## src/rtl/adc_seq_pkg.sv

```systemverilog
// Shared types and helpers for the ADC scan sequencer: FSM state encoding,
// index-width helper and the default conversion timeout.
package adc_seq_pkg;

   typedef enum logic [2:0] {
      ST_IDLE   = 3'd0,
      ST_SETTLE = 3'd1,
      ST_START  = 3'd2,
      ST_WAIT   = 3'd3,
      ST_STORE  = 3'd4,
      ST_NEXT   = 3'd5
   } seq_state_t;

   localparam int DEFAULT_TIMEOUT = 4096;

   // Width of an index addressing n items; never below one bit.
   function automatic int width_of(input int n);
      return (n <= 2) ? 1 : $clog2(n);
   endfunction

endpackage

```

## src/rtl/adc_result_fifo.sv

```systemverilog
// Synchronous first-word-fall-through FIFO holding {channel, result} words.
// A push into a full FIFO is accepted only when a pop frees a slot that cycle.
module adc_result_fifo
   import adc_seq_pkg::*;
#(
   parameter  int WIDTH = 8,
   parameter  int DEPTH = 8,
   localparam int AW    = $clog2(DEPTH),
   localparam int LW    = AW + 1
) (
   input  logic             clk,
   input  logic             rst,
   input  logic             push,
   input  logic [WIDTH-1:0] push_data,
   input  logic             pop,
   output logic [WIDTH-1:0] head,
   output logic             full,
   output logic             empty,
   output logic [LW-1:0]    level
);

   logic [WIDTH-1:0] mem [DEPTH];
   logic [AW:0]      wr_ptr;
   logic [AW:0]      rd_ptr;
   logic             do_push;
   logic             do_pop;

   // Pointers carry one extra wrap bit so their difference is the level.
   assign level   = wr_ptr - rd_ptr;
   assign full    = (level == LW'(DEPTH));
   assign empty   = (level == '0);
   assign do_pop  = pop & ~empty;
   assign do_push = push & (~full | do_pop);
   assign head    = empty ? '0 : mem[rd_ptr[AW-1:0]];

   always_ff @(posedge clk) begin
      if (do_push) begin
         mem[wr_ptr[AW-1:0]] <= push_data;
      end
   end

   always_ff @(posedge clk) begin
      if (rst) begin
         wr_ptr <= '0;
         rd_ptr <= '0;
      end else begin
         if (do_push) wr_ptr <= wr_ptr + 1'b1;
         if (do_pop)  rd_ptr <= rd_ptr + 1'b1;
      end
   end

endmodule

```

## src/rtl/adc_scan_sequencer.sv

```systemverilog
// Multi-channel SAR ADC scan controller: walks an enable mask, drives the mux,
// starts conversions and queues {channel, result} words into a result FIFO.
module adc_scan_sequencer
   import adc_seq_pkg::*;
#(
   parameter  int NUM_CH      = 4,
   parameter  int RESULT_W    = 16,
   parameter  int FIFO_DEPTH  = 8,
   parameter  int START_W     = 4,
   parameter  int TIMEOUT_CYC = DEFAULT_TIMEOUT,
   localparam int CH_W        = width_of(NUM_CH),
   localparam int LVL_W       = $clog2(FIFO_DEPTH) + 1
) (
   input  logic                     clk,
   input  logic                     rst,
   input  logic                     scan_start_in,
   input  logic                     scan_stop_in,
   input  logic                     mode_continuous_in,
   input  logic [NUM_CH-1:0]        ch_enable_in,
   input  logic [7:0]               settle_cycles_in,
   input  logic [RESULT_W-1:0]      adc_result_in,
   input  logic                     adc_finished_in,
   output logic                     adc_start_out,
   output logic [CH_W-1:0]          adc_ch_sel_out,
   output logic                     busy_out,
   output logic [CH_W+RESULT_W-1:0] data_out,
   output logic                     data_valid_out,
   input  logic                     data_ready_in,
   output logic [LVL_W-1:0]         fifo_level_out,
   output logic                     overflow_out,
   output logic                     timeout_out,
   input  logic                     err_clear_in,
   output logic [2:0]               dbg_state
);

   // Wide enough for the timeout count and any 8-bit settle value.
   localparam int CNT_W = width_of(TIMEOUT_CYC + 256);

   seq_state_t          state;
   seq_state_t          state_nx;
   logic [CNT_W-1:0]    cnt;
   logic [NUM_CH-1:0]   mask;
   logic                cont;
   logic                stop_pending;
   logic [CH_W-1:0]     ch;
   logic [CH_W-1:0]     ch_nx;
   logic [RESULT_W-1:0] result;
   logic                fin_s1;
   logic                fin_s2;
   logic                fin_s3;
   logic                fin_rise;
   logic                scan_latch;
   logic                ch_load;
   logic                capture;
   logic                push;
   logic                pop;
   logic                timeout_set;
   logic                ovf_set;
   logic                fifo_full;
   logic                fifo_empty;
   logic                settle_zero;
   logic [CH_W:0]       first_hit;
   logic [CH_W:0]       next_hit;
   logic [CH_W:0]       wrap_hit;

   // Returns {found, index} of the lowest enabled channel above cur,
   // or of the lowest enabled channel overall when from_lowest is set.
   function automatic logic [CH_W:0] find_ch(input logic [NUM_CH-1:0] m,
                                             input logic [CH_W-1:0]   cur,
                                             input logic              from_lowest);
      logic [CH_W:0] r;
      r = '0;
      for (int i = NUM_CH - 1; i >= 0; i--) begin
         if (m[i] && (from_lowest || (i > int'(cur)))) begin
            r = {1'b1, CH_W'(i)};
         end
      end
      return r;
   endfunction

   assign first_hit   = find_ch(ch_enable_in, '0, 1'b1);
   assign next_hit    = find_ch(mask, ch, 1'b0);
   assign wrap_hit    = find_ch(mask, '0, 1'b1);
   assign settle_zero = (settle_cycles_in == 8'd0);

   // adc_finished_in is asynchronous: two-flop sync, then a registered edge.
   always_ff @(posedge clk) begin
      if (rst) begin
         fin_s1   <= 1'b0;
         fin_s2   <= 1'b0;
         fin_s3   <= 1'b0;
         fin_rise <= 1'b0;
      end else begin
         fin_s1   <= adc_finished_in;
         fin_s2   <= fin_s1;
         fin_s3   <= fin_s2;
         fin_rise <= fin_s2 & ~fin_s3;
      end
   end

   always_ff @(posedge clk) begin
      if (rst) begin
         state <= ST_IDLE;
      end else begin
         state <= state_nx;
      end
   end

   always_comb begin
      state_nx    = state;
      ch_nx       = ch;
      scan_latch  = 1'b0;
      ch_load     = 1'b0;
      capture     = 1'b0;
      push        = 1'b0;
      timeout_set = 1'b0;
      unique case (state)
         ST_IDLE: begin
            if (scan_start_in && first_hit[CH_W]) begin
               scan_latch = 1'b1;
               ch_load    = 1'b1;
               ch_nx      = first_hit[CH_W-1:0];
               state_nx   = settle_zero ? ST_START : ST_SETTLE;
            end
         end
         ST_SETTLE: begin
            if ((cnt + 1'b1) >= CNT_W'(settle_cycles_in)) begin
               state_nx = ST_START;
            end
         end
         ST_START: begin
            if (cnt == CNT_W'(START_W - 1)) begin
               state_nx = ST_WAIT;
            end
         end
         ST_WAIT: begin
            if (fin_rise) begin
               capture  = 1'b1;
               state_nx = ST_STORE;
            end else if (cnt == CNT_W'(TIMEOUT_CYC - 1)) begin
               timeout_set = 1'b1;
               state_nx    = ST_NEXT;
            end
         end
         ST_STORE: begin
            push     = 1'b1;
            state_nx = ST_NEXT;
         end
         ST_NEXT: begin
            if (next_hit[CH_W] && !stop_pending) begin
               ch_load  = 1'b1;
               ch_nx    = next_hit[CH_W-1:0];
               state_nx = settle_zero ? ST_START : ST_SETTLE;
            end else if (next_hit[CH_W] || !cont || stop_pending) begin
               state_nx = ST_IDLE;
            end else begin
               ch_load  = 1'b1;
               ch_nx    = wrap_hit[CH_W-1:0];
               state_nx = settle_zero ? ST_START : ST_SETTLE;
            end
         end
         default: state_nx = ST_IDLE;
      endcase
   end

   // The phase counter restarts on every state change.
   always_ff @(posedge clk) begin
      if (rst) begin
         cnt <= '0;
      end else if (state_nx != state) begin
         cnt <= '0;
      end else if (state != ST_IDLE) begin
         cnt <= cnt + 1'b1;
      end
   end

   always_ff @(posedge clk) begin
      if (rst) begin
         mask         <= '0;
         cont         <= 1'b0;
         ch           <= '0;
         result       <= '0;
         stop_pending <= 1'b0;
      end else begin
         if (scan_latch) begin
            mask <= ch_enable_in;
            cont <= mode_continuous_in;
         end
         if (ch_load) ch <= ch_nx;
         if (capture) result <= adc_result_in;
         if (state_nx == ST_IDLE) begin
            stop_pending <= 1'b0;
         end else if (scan_stop_in && state != ST_IDLE) begin
            stop_pending <= 1'b1;
         end
      end
   end

   assign pop     = data_ready_in & ~fifo_empty;
   assign ovf_set = push & fifo_full & ~pop;

   // A clear in the same cycle as a new error wins; that error is lost.
   always_ff @(posedge clk) begin
      if (rst) begin
         overflow_out <= 1'b0;
         timeout_out  <= 1'b0;
      end else begin
         overflow_out <= err_clear_in ? 1'b0 : (overflow_out | ovf_set);
         timeout_out  <= err_clear_in ? 1'b0 : (timeout_out | timeout_set);
      end
   end

   adc_result_fifo #(
      .WIDTH (CH_W + RESULT_W),
      .DEPTH (FIFO_DEPTH)
   ) u_fifo (
      .clk       (clk),
      .rst       (rst),
      .push      (push),
      .push_data ({ch, result}),
      .pop       (data_ready_in),
      .head      (data_out),
      .full      (fifo_full),
      .empty     (fifo_empty),
      .level     (fifo_level_out)
   );

   assign adc_start_out  = (state == ST_START);
   assign adc_ch_sel_out = ch;
   assign busy_out       = (state != ST_IDLE);
   assign data_valid_out = ~fifo_empty;
   assign dbg_state      = state;

endmodule

```

## config.mk

```make
export PLATFORM = ihp-sg13g2
export DESIGN_NAME = adc_scan_sequencer
export DESIGN_NICKNAME = d
export VERILOG_FILES = /design/src/rtl/adc_seq_pkg.sv /design/src/rtl/adc_result_fifo.sv /design/src/rtl/adc_scan_sequencer.sv
export SDC_FILE = /design/constraint.sdc
export NUM_CORES = 1
export LEC_CHECK = 0
export ABC_AREA = 0
export BUFFER_PORTS_ARGS = -buffer_cell sg13g2_buf_2
export CAP_MARGIN = 20
export CORE_MARGIN = 20
export CORE_UTILIZATION = 25
export DETAILED_ROUTE_END_ITERATION = 7
export GPL_ROUTABILITY_DRIVEN = 0
export RECOVER_POWER = 100
export SLEW_MARGIN = 30
export SYNTH_ARGS = -nofsm -noshare
export SYNTH_HDL_FRONTEND = slang
export SYNTH_SLANG_ARGS = --single-unit
```

## constraint.sdc

```tcl
create_clock -name clk -period 2.9 [get_ports clk]
set_input_delay 0.435 -clock clk [delete_from_list [all_inputs] [get_ports clk]]
set_output_delay 0.435 -clock clk [all_outputs]
set_load 0.02 [all_outputs]
```

# Word-level counts from Yosys, hierarchy flattened
# Memories as Yosys holds them, arrays and structs flattened. A register that Yosys moved wholly into a read port is not among the register bits.
# Cells that the tools add are included.
# Widths: inputs -> output; s select.
# classes
n_bitwise,12
n_mux,40
n_eq_ne,11
addsub,4
reduce_logical,20
n_lt_le_gt_ge,4
# op_table
operator,n
$mux 3,14
$mux 2,10
$mux 18,1
$pmux 3 s6,1
$add 13x1->13 const B,1
$eq 13x12->1 const B,1
$eq 13x2->1 const B,1
$ge 13x8->1,1
$mux 1,12
$add 4x1->4 const B,2
$logic_not 8->1,1
$eq 3x2->1 const B,2
$eq 3x3->1 const B,2
$logic_and 1x1->1,6
$logic_not 3->1,2
$reduce_or 2->1,3
$and 1x1->1,5
$eq 4x4->1 const B,1
$gt 2x2->1 const A,2
$logic_not 4->1,1
$not 1->1,4
$pmux 2 s2,1
$reduce_and 4->1,1
$sub 4x4->4,1
other kinds (11),15
# word_totals
register_bits,54
ram_bits,144
n_memories,1
input_bits,36
out_inout_bits,32
# memory_table
name,depth,word_bits,read_ports,rd_ports_with_merged_regs,write_ports,line,rtl
u_fifo.mem,8,18,1,1,1,adc_result_fifo.sv:22,logic [WIDTH-1:0] mem [DEPTH];

# Depth between registers and ports, before layout
# Gate-level depths: netlist (run 1).
# depth
word_depth,12
mapped_depth,12
depth_no_buf,8

# Modules after synthesis
# A second synthesis (run 1) with hierarchy kept.
# unflattened
cells_unflattened,861
area_unflattened_um2,18512.3
# by_module_without_submodules
mod,area_each_um2,n_inst,cells_per_inst
adc_result_fifo,13486.4,1,524
adc_scan_sequencer,5025.9,1,337

# Least setup slack after synthesis (run 1)
# No wires, ideal clock.
# synth_path
kind,register to output
start,reg with a tool-made name
end,out data_out[15]
stages_incl_launch_ff,7
setup_slack_ns,1.131
t_arrival_ns,1.334
path_buffers,2
cell_sequence,dfrbpq_1 -> buf_1 -> buf_1 -> mux4_1 -> nor2b_1 -> a21oi_1 -> nor2_1
# synth_lines
item,line,rtl
end: declaration,adc_scan_sequencer.sv:26,"output logic [CH_W+RESULT_W-1:0] data_out,"

# Worst setup path in the final report (run 1)
# layout_path
start,reg u_fifo.rd_ptr[0]
end,out data_out[6]
# layout_via
elab_chain_cells,3
# layout_lines
item,line,rtl
start: declaration,adc_result_fifo.sv:24,logic [AW:0] rd_ptr;
start signal: assignment,adc_result_fifo.sv:48,if (do_pop) rd_ptr <= rd_ptr + 1'b1;
$sub 4x4->4,adc_result_fifo.sv:29,assign level = wr_ptr - rd_ptr;
$logic_not 4->1,adc_result_fifo.sv:31,assign empty = (level == '0);
$mux 18,adc_result_fifo.sv:34,assign head = empty ? '0 : mem[rd_ptr[AW-1:0]];
# Every way passes these cells.

==> results of run 1 <==
-- worst max-delay path by stage --
stage / startpoint / endpoint / slack, ns
after floorplan: flop / data_out[15] / 1.13
after global placement: settle_cycles_in[3] / cnt[0]$_SDFFE_PP0P_ / 0.69
after detailed placement: settle_cycles_in[3] / cnt[0]$_SDFFE_PP0P_ / 0.68
after CTS: u_fifo.rd_ptr[0]$_SDFFE_PP0P_ / data_out[6] / 0.47
after global routing: u_fifo.rd_ptr[0]$_SDFFE_PP0P_ / data_out[6] / 0.28
final: u_fifo.rd_ptr[0]$_SDFFE_PP0P_ / data_out[6] / 0.52
-- metal layers --
layer	part of all wire	up-vias	track usage
Metal5	0.000060	-	0
Metal4	0.017	2	0.00113
Metal3	0.44	72	0.0722
Metal2	0.54	2950	0.108
Metal1	-	3559	-
-- worst register-to-register path, delay by kind of cell, from the launching register on --
family / cells / stage delay, ns
AND/OR/NAND/NOR: 4 / 0.98
buffers and inverters: 2 / 0.47
flip-flops: 1 / 0.20
multiplexers: 1 / 0.19
AO/OA/AOI/OAI: 1 / 0.16
-- state kept, by name (all words and copies together), names as in the netlist, 2 cells and up, named ones only --
name	count
result	16
dbg_state	3
u_fifo.wr_ptr	4
u_fifo.rd_ptr	4
u_fifo.mem	144
adc_ch_sel_out	2
cnt	13
mask	4
-- cells by family after synthesis --
kind of cell,synth area share
muxes,0.217
other,0.000393
xor gates and xnor gates,0.0212
buffers and inverters,0.0594
DFF,0.534
and+or+nand+nor,0.118
AOI/OAI and AO/OA,0.0506
-- layout make-up --
type                       count  area (sq um)  area share
clock buffer                  34          1430      0.0670
clock inverter                 1          5.44    0.000254
inverter                      19           105     0.00492
multi-input combinational    549          7460       0.349
sequential                   201          9850       0.460
tie                          201          1460      0.0682
timing repair buffer         137          1080      0.0505
-- placed cells by master (no fill, tap or decap), drive strengths merged --
| cell type | instances |
|---|---|
| nand2b | 15 |
| a221oi | 10 |
| xnor2 | 19 |
| and3 | 3 |
| nor2 | 51 |
| mux2 | 145 |
| a21oi | 58 |
| and4 | 1 |
| and2 | 10 |
| nor2b | 37 |
| nand3b | 2 |
| o21ai | 22 |
| a21o | 2 |
| buf | 171 |
| nor3 | 25 |
| xor2 | 8 |
| or3 | 3 |
| nand3 | 17 |
| inv | 20 |
| or2 | 9 |
| or4 | 1 |
| nand2 | 57 |
| dfrbpq | 201 |
| nor4 | 8 |
| mux4 | 36 |
| tiehi | 201 |
| a22oi | 3 |
| nand4 | 7 |
-- power groups by stage --
stage / Sequential (mW) / Clock [mW] / Combinational, mW
finish: 3.83 / 2.40 / 0.480
global placement: 3.86 / 0 / 0.489
floorplan: 3.85 / 0 / 0.396
CTS: 3.83 / 2.44 / 0.493
detailed placement: 3.87 / 0 / 0.491
global route: 3.84 / 2.53 / 0.525
==> results.toml, run 1 <==
[routing]
vias_per_cell = 5.76
drcViolationCount = 0
drt_wl_total_mm = 33.1
wl_metal3_mm = 14.7
via_count = 6583
ant_nets = 0
drt-metal2-wl_mm = 17.9
firstDrtPassIters = 4
wl_per_cell_um = 29.0
dr_wl_metal4_um = 559
initialDrtViolationCount = 234

[critical_path]
r2r_end = "u_fifo.mem[2][8]$_DFFE_PP_"
crit_top_cell = "buf_1"
crit_slowest_cell = "dfrbpq_1"
required_ns = 2.47
crit_family = "buffers and inverters"
critPathKind = "flop to output pin"
critical_path_depth = 8
crit_path_end_kind = "output pin"
path_cells = "nor2b_1 -> a221oi_1 -> or3_1 -> a21oi_1 -> buf_1 -> buf_1 -> nor2_1 -> buf_1"
arrival_ns = 1.94
timing.reg2reg.setup_slack_ns = 0.76
critPathLaunchType = "flop"
ff2ff_path_depth = 8
cp_num_buf_inv = 3
crit-reg2reg-launch = "dbg_state[1]$_SDFF_PP0_"
path_max_fanout = 8
critPathMaxStageDelay_ns = 0.23

[worst_hold_path]
min_path_cells = 1
hold_class = "flop to flop"
hold_start = "fin_s3$_SDFF_PP0_"
hold_end = "fin_rise$_SDFF_PP0_"

[yosys]
synth_top_cell_by_area = "dfrbpq_1"
seq_area_frac_synth = 0.534
yosysWarnings = 1
yosys-top-cells-area = "dfrbpq_1 (53%), mux2_1 (14%), mux4_1 (7.4%), a21oi_1 (2.8%), nand2_1 (2.2%)"
netlist_area_sq_um = 18500
yosysMostFrequentCell = "dfrbpq_1"
ys_types = 36
synthCells = 859
synth.ff_latch_count = 201
synth_common_cells = "dfrbpq_1 (201), mux2_1 (145), a21oi_1 (57), nand2_1 (57), nor2_1 (51)"
avgSynthCellArea_sq_um = 21.5
synthFlopType = "dfrbpq_1"
synth_top_area_share = 0.534

[outcome]
outcome = "finished clean"

[floorplan]
n_tap_cell = 0
row_count = 71
io_pins = 68
initial_core_util = 0.254
die_h_um = 312
die-area_sq_um = 97200
core_sq_um = 72800
dieWidth_um = 312

[clock_network]
clkSinkCount = 201
cts-buffers-inserted = 31
worstSkewPairLatency_ns = 0.31
postCtsSetupBuffers = 0
htreeDepth = 2
root_buffer = "buf_8"
ctsResizeCount = 0
cts.path.max_buffers = 3
postCtsHoldBufs = 0
path_clk_slew_ns = 0.03
cts_tree = "done"

[timing]
setup_tns_ns = 0
rsz0062_at_grt = "no"
max-slew-margin-rel = 0.800
drv_fanout = 0
min_period_ns = 2.38
fmax_ghz = 0.420
period_share = 0.820
hold_violations = 0
worst_pin_slew_ns = 0.502
finalSetupViolations = 0
slew_violations = 0
hold_slack_ns = 0.226
worst_slack_ns = 0.521
skew_ns = 0.0136

[finish]
fill_cells = 4739
drive_gt1_frac = 0.0683
fin_area_sq_um = 21400
antennaDiodeCount = 0
fin_nets = 1176
utilization = 0.294
area_delta_synth_final_pct = 15.9
layout.cells.non_filler = 1142

[power]
p_per_area_nw_per_um2 = 314
seq_power_share = 0.571
clock_power_share = 0.358
swShare = 0.160
power.net_switching_mw = 1.07
total_leakage_power_nw = 3320
p_int_mw = 5.64
p_comb_frac = 0.071
irDropWorstVdd_v = 0.00739
power.total_mw = 6.71

[placed_design]
dp.final_hpwl_mm = 25.7
portBuffers = 67
place_ws_ns = 0.677
dp_cells = 1107
post_dp_cell_area_sq_um = 20100

[global_routing]
grt_max_degree = 9
grtUsageTotal = 0.0444
grt_pass1_wl_mm = 50.8
antenna_found_initial = 0
grt_pass1_vias = 7109
grt_overflow = 0

[flow_run]
max-cap-violations = 0
Power figures use the tool's default switching activity.
==> run 2: changes to the inputs <==
==> constraint.sdc (replaced) <==
create_clock -name clk -period 2.3 [get_ports clk]
set_input_delay 0.345 -clock clk [delete_from_list [all_inputs] [get_ports clk]]
set_output_delay 0.345 -clock clk [all_outputs]
set_load 0.02 [all_outputs]
==> run 2 against run 1 <==
  * Register-to-register slack worse by 0.48 ns
  * Design area increased by 0.12%
  * Final cell count rose by 0.70%
  * Core utilization hardly changed
  * Worst hold slack got worse by 0.056 ns
  * Sequential share of layout area down 0.055 points
  * Clock power rose by 26%
  * Clock skew is 0.0031 ns lower
  * Clock-buffer cell count is the same
  * Worst setup slack got worse by 0.32 ns
  * Highest routed layer is now Metal4
==> results.toml, run 2 (synthesized netlist as in run 1, its figures left out) <==
[critical_path]
timing.reg2reg.setup_slack_ns = 0.28
path_max_fanout = 8
path_cells = "nor2b_1 -> a221oi_1 -> or3_1 -> a21oi_1 -> buf_4 -> buf_1 -> nor2_1 -> buf_1"
arrival_ns = 1.76
required_ns = 1.96
critPathMaxStageDelay_ns = 0.23
cp_num_buf_inv = 3
crit_top_cell = "buf_1"
crit_family = "buffers and inverters"
critical_path_depth = 8
critPathKind = "flop to output pin"
ff2ff_path_depth = 9
crit_slowest_cell = "dfrbpq_1"
r2r_end = "u_fifo.mem[7][10]$_DFFE_PP_"
crit-reg2reg-launch = "u_fifo.wr_ptr[1]$_SDFFE_PP0P_"
critPathLaunchType = "flop"
crit_path_end_kind = "output pin"

[floorplan]
n_tap_cell = 0
die-area_sq_um = 97200
io_pins = 68
row_count = 71
dieWidth_um = 312
initial_core_util = 0.254
die_h_um = 312
core_sq_um = 72800

[clock_network]
path_clk_slew_ns = 0.03
postCtsHoldBufs = 0
cts-buffers-inserted = 31
worstSkewPairLatency_ns = 0.30
root_buffer = "buf_8"
cts.path.max_buffers = 3
cts_tree = "done"
htreeDepth = 2
clkSinkCount = 201

[routing]
drt_wl_total_mm = 33.5
firstDrtPassIters = 4
drcViolationCount = 0
via_count = 6703
wl_per_cell_um = 29.2
initialDrtViolationCount = 211
ant_nets = 0
vias_per_cell = 5.83

[placed_design]
post_dp_cell_area_sq_um = 20100
dp_cells = 1114
place_ws_ns = 0.200
dp.final_hpwl_mm = 25.2
portBuffers = 67

[timing]
worst_pin_slew_ns = 0.364
finalSetupViolations = 0
worst_slack_ns = 0.197
max-slew-margin-rel = 0.855
min_period_ns = 2.10
rsz0062_at_grt = "no"
drv_fanout = 0
hold_violations = 0
slew_violations = 0
setup_tns_ns = 0
hold_slack_ns = 0.170
fmax_ghz = 0.476
period_share = 0.914
skew_ns = 0.0105

[finish]
drive_gt1_frac = 0.0722
utilization = 0.294
layout_common_cells = "dfrbpq_1 (201), tiehi (201), mux2_1 (145)"
antennaDiodeCount = 0
largest_register_ffs = 144
fin_nets = 1184
area_delta_synth_final_pct = 16.1
fill_cells = 4763
fin_area_sq_um = 21400
layout.cells.non_filler = 1150

[outcome]
outcome = "finished clean"

[power]
power.total_mw = 8.47
total_leakage_power_nw = 3310
p_per_area_nw_per_um2 = 395
irDropWorstVdd_v = 0.00591

[worst_hold_path]
hold_end = "timeout_out$_SDFF_PP0_"
min_path_cells = 2
hold_start = "err_clear_in"
hold_class = "input port to flop"

[flow_run]
max-cap-violations = 0

[global_routing]
grt_overflow = 0
grt_max_degree = 9
grt_pass1_vias = 7306
antenna_found_initial = 0
grt_pass1_wl_mm = 51.4
grtUsageTotal = 0.0447
-- run 2: worst max path at each step --
| stage | start | endpoint | slack, ns |
|---|---|---|---|
| after floorplan | flop | data_out[15] | 0.62 |
| after global placement | settle_cycles_in[3] | cnt[12]$_SDFFE_PP0P_ | 0.29 |
| after detailed placement | settle_cycles_in[2] | cnt[12]$_SDFFE_PP0P_ | 0.20 |
| after CTS | u_fifo.wr_ptr[1]$_SDFFE_PP0P_ | data_out[6] | 0.12 |
| after global routing | u_fifo.wr_ptr[1]$_SDFFE_PP0P_ | data_out[6] | 0.01 |
| final | u_fifo.rd_ptr[0]$_SDFFE_PP0P_ | data_out[4] | 0.20 |
-- run 2: where the power goes --
part           internal [mW]  switching, mW
Clock                   1.98           1.04
Sequential              4.80         0.0287
Combinational          0.332          0.287
Total                   7.11           1.36
-- run 2: layer usage --
layer,global-route usage,routed length (um),vias to the layer above
Metal5,0,0,-
Metal2,0.109,18300,3071
Metal3,0.0731,14900,58
Metal1,-,-,3574
Metal4,0,370,0
-- run 2: what timing repair did --
item                       in CTS  in global routing
setup buffers                   0                  1
setup endpoints to repair       0                 13
resized for setup               0                  1
-- run 2: layout make-up --
class / instances / area (sq um) / share of cell area
clock buffers: 34 / 1430 / 0.0669
clock inverters: 1 / 5.44 / 0.000254
inverters: 19 / 105 / 0.00491
multi-input cells: 549 / 7430 / 0.347
flip-flops and latches: 201 / 9850 / 0.460
tie cells: 201 / 1460 / 0.0681
repair buffers: 145 / 1140 / 0.0534
==> run 3: changes to the inputs <==
--- a/config.mk
+++ b/config.mk
@@ -8,10 +8,12 @@
 export ABC_AREA = 0
 export BUFFER_PORTS_ARGS = -buffer_cell sg13g2_buf_2
 export CAP_MARGIN = 20
+export CORE_ASPECT_RATIO = 1.1
 export CORE_MARGIN = 20
 export CORE_UTILIZATION = 25
 export DETAILED_ROUTE_END_ITERATION = 7
 export GPL_ROUTABILITY_DRIVEN = 0
+export PLACE_DENSITY = 0.42
 export RECOVER_POWER = 100
 export SLEW_MARGIN = 30
 export SYNTH_ARGS = -nofsm -noshare
==> run 3 against run 2 <==
  * Sequential share of layout area decreased by 0.43 points
  * Flip-flop and latch count did not move
  * Core utilization is 0.45 points higher
  * Via count fell by 0.84%
  * Largest power group unchanged
==> results.toml, run 3 (synthesized netlist as in run 1, its figures left out) <==
[outcome]
outcome = "finished clean"

[floorplan]
initial_core_util = 0.255
die_h_um = 325
die-area_sq_um = 97200
io_pins = 68
row_count = 74
core_sq_um = 72400
n_tap_cell = 0
dieWidth_um = 299

[finish]
fin_nets = 1195
drive_gt1_frac = 0.0689
largest_register_ffs = 144
area_delta_synth_final_pct = 17.2
antennaDiodeCount = 0
utilization = 0.299
layout_common_cells = "dfrbpq_1 (201), tiehi (201), mux2_1 (145)"

[clock_network]
root_buffer = "buf_16"
htreeDepth = 2
worstSkewPairLatency_ns = 0.25
clkSinkCount = 201
postCtsSetupBuffers = 0
cts-buffers-inserted = 31
cts_tree = "done"
path_clk_slew_ns = 0.02
cts.path.max_buffers = 3

[flow_run]
max-cap-violations = 0

[power]
p_comb_frac = 0.071
p_per_area_nw_per_um2 = 403
clock_power_share = 0.374
seq_power_share = 0.555
irDropWorstVdd_v = 0.00711
power.net_switching_mw = 1.42
total_leakage_power_nw = 3280
swShare = 0.163
p_int_mw = 7.29
power.total_mw = 8.71

[global_routing]
metal3_usage = 0.0845
antenna_found_initial = 0
grt_pass1_wl_mm = 55.1
top_usage_layer = "Metal2"
grt_pass1_vias = 7430
grt_max_degree = 9
grt_overflow = 0
gr-usage-metal2 = 0.115
metal4_usage = 0
grtUsageTotal = 0.0491

[placed_design]
place_ws_ns = 0.274
dp.final_hpwl_mm = 26.7
portBuffers = 67

[timing]
rsz0062_at_grt = "no"
worst_slack_ns = 0.244
slew_violations = 0
drv_fanout = 0
min_period_ns = 2.06
setup_tns_ns = 0
fmax_ghz = 0.486
max-slew-margin-rel = 0.751
hold_slack_ns = 0.219
period_share = 0.894
finalSetupViolations = 0
skew_ns = 0.00966
hold_violations = 0
worst_pin_slew_ns = 0.625

[routing]
drt_wl_total_mm = 35.7
drcViolationCount = 0
firstDrtPassIters = 4
initialDrtViolationCount = 293
via_count = 6647
vias_per_cell = 5.73
wl_per_cell_um = 30.7
ant_nets = 0

[critical_path]
required_ns = 2.43
crit_path_end_kind = "flop"
critPathKind = "flop to flop"
critPathLaunchType = "flop"
path_max_fanout = 8
arrival_ns = 2.18
timing.reg2reg.setup_slack_ns = 0.24

[worst_hold_path]
hold_class = "input port to flop"
-- run 3: cell types whose count changed in the layout (fill, tap and decap cells not counted), sizes merged --
cell and change:
buf +11
-- run 3: what timing repair did --
action,CTS,global route
hold buffers,0,0
endpoints found under the setup margin,0,13
gates resized for setup,0,1
-- run 3: final cells by class --
class | count | area (sq um)
clock buffers | 34 | 1540
flip-flops and latches | 201 | 9850
tie cells | 201 | 1460
clock inverters | 1 | 5.44
fillers | 4742 | 50700
repair buffers | 156 | 1230
inverters | 19 | 105
multi-input cells | 549 | 7440
-- run 3: routing by layer --
metal | wire length, um | up-vias
Metal2 | 18100 | 2996
Metal1 | - | 3599
Metal3 | 17100 | 52
Metal4 | 452 | 0
Metal5 | 0 | -
-- run 3: power groups by stage --
stage / logic [mW] / registers (mW) / clock network [mW]
3_5_place_dp: 0.640 / 4.87 / 0
3_3_place_gp: 0.639 / 4.87 / 0
6_report: 0.621 / 4.83 / 3.26
5_1_grt: 0.684 / 4.84 / 3.44
4_1_cts: 0.642 / 4.83 / 3.31
2_1_floorplan: 0.499 / 4.85 / 0
-- run 3: final timing paths --
path         depth (start not counted)                          start                           to
max                                  7  u_fifo.wr_ptr[2]$_SDFFE_PP0P_  u_fifo.mem[5][14]$_DFFE_PP_
min                                  2                   err_clear_in       timeout_out$_SDFF_PP0_
max reg2reg                          7  u_fifo.wr_ptr[2]$_SDFFE_PP0P_  u_fifo.mem[5][14]$_DFFE_PP_
min reg2reg                          1              fin_s3$_SDFF_PP0_          fin_rise$_SDFF_PP0_
-- run 3: worst max-delay path, stage by stage (launching register included) --
cell and delay [ns]:
dfrbpq_1 0.25, inv_2 0.10, a221oi_1 0.23, o21ai_1 0.09
and2_1 0.13, nor3_1 0.50, buf_1 0.38, mux2_1 0.23
-- run 3: metrics by stage --
step | std cells | area (sq um)
final | 1161 | 21600
after global routing | 1161 | 21600
after CTS | 1161 | 21800
after detailed placement | 1126 | 20300
after floorplan | 1059 | 19900
after global placement | 1126 | 20300
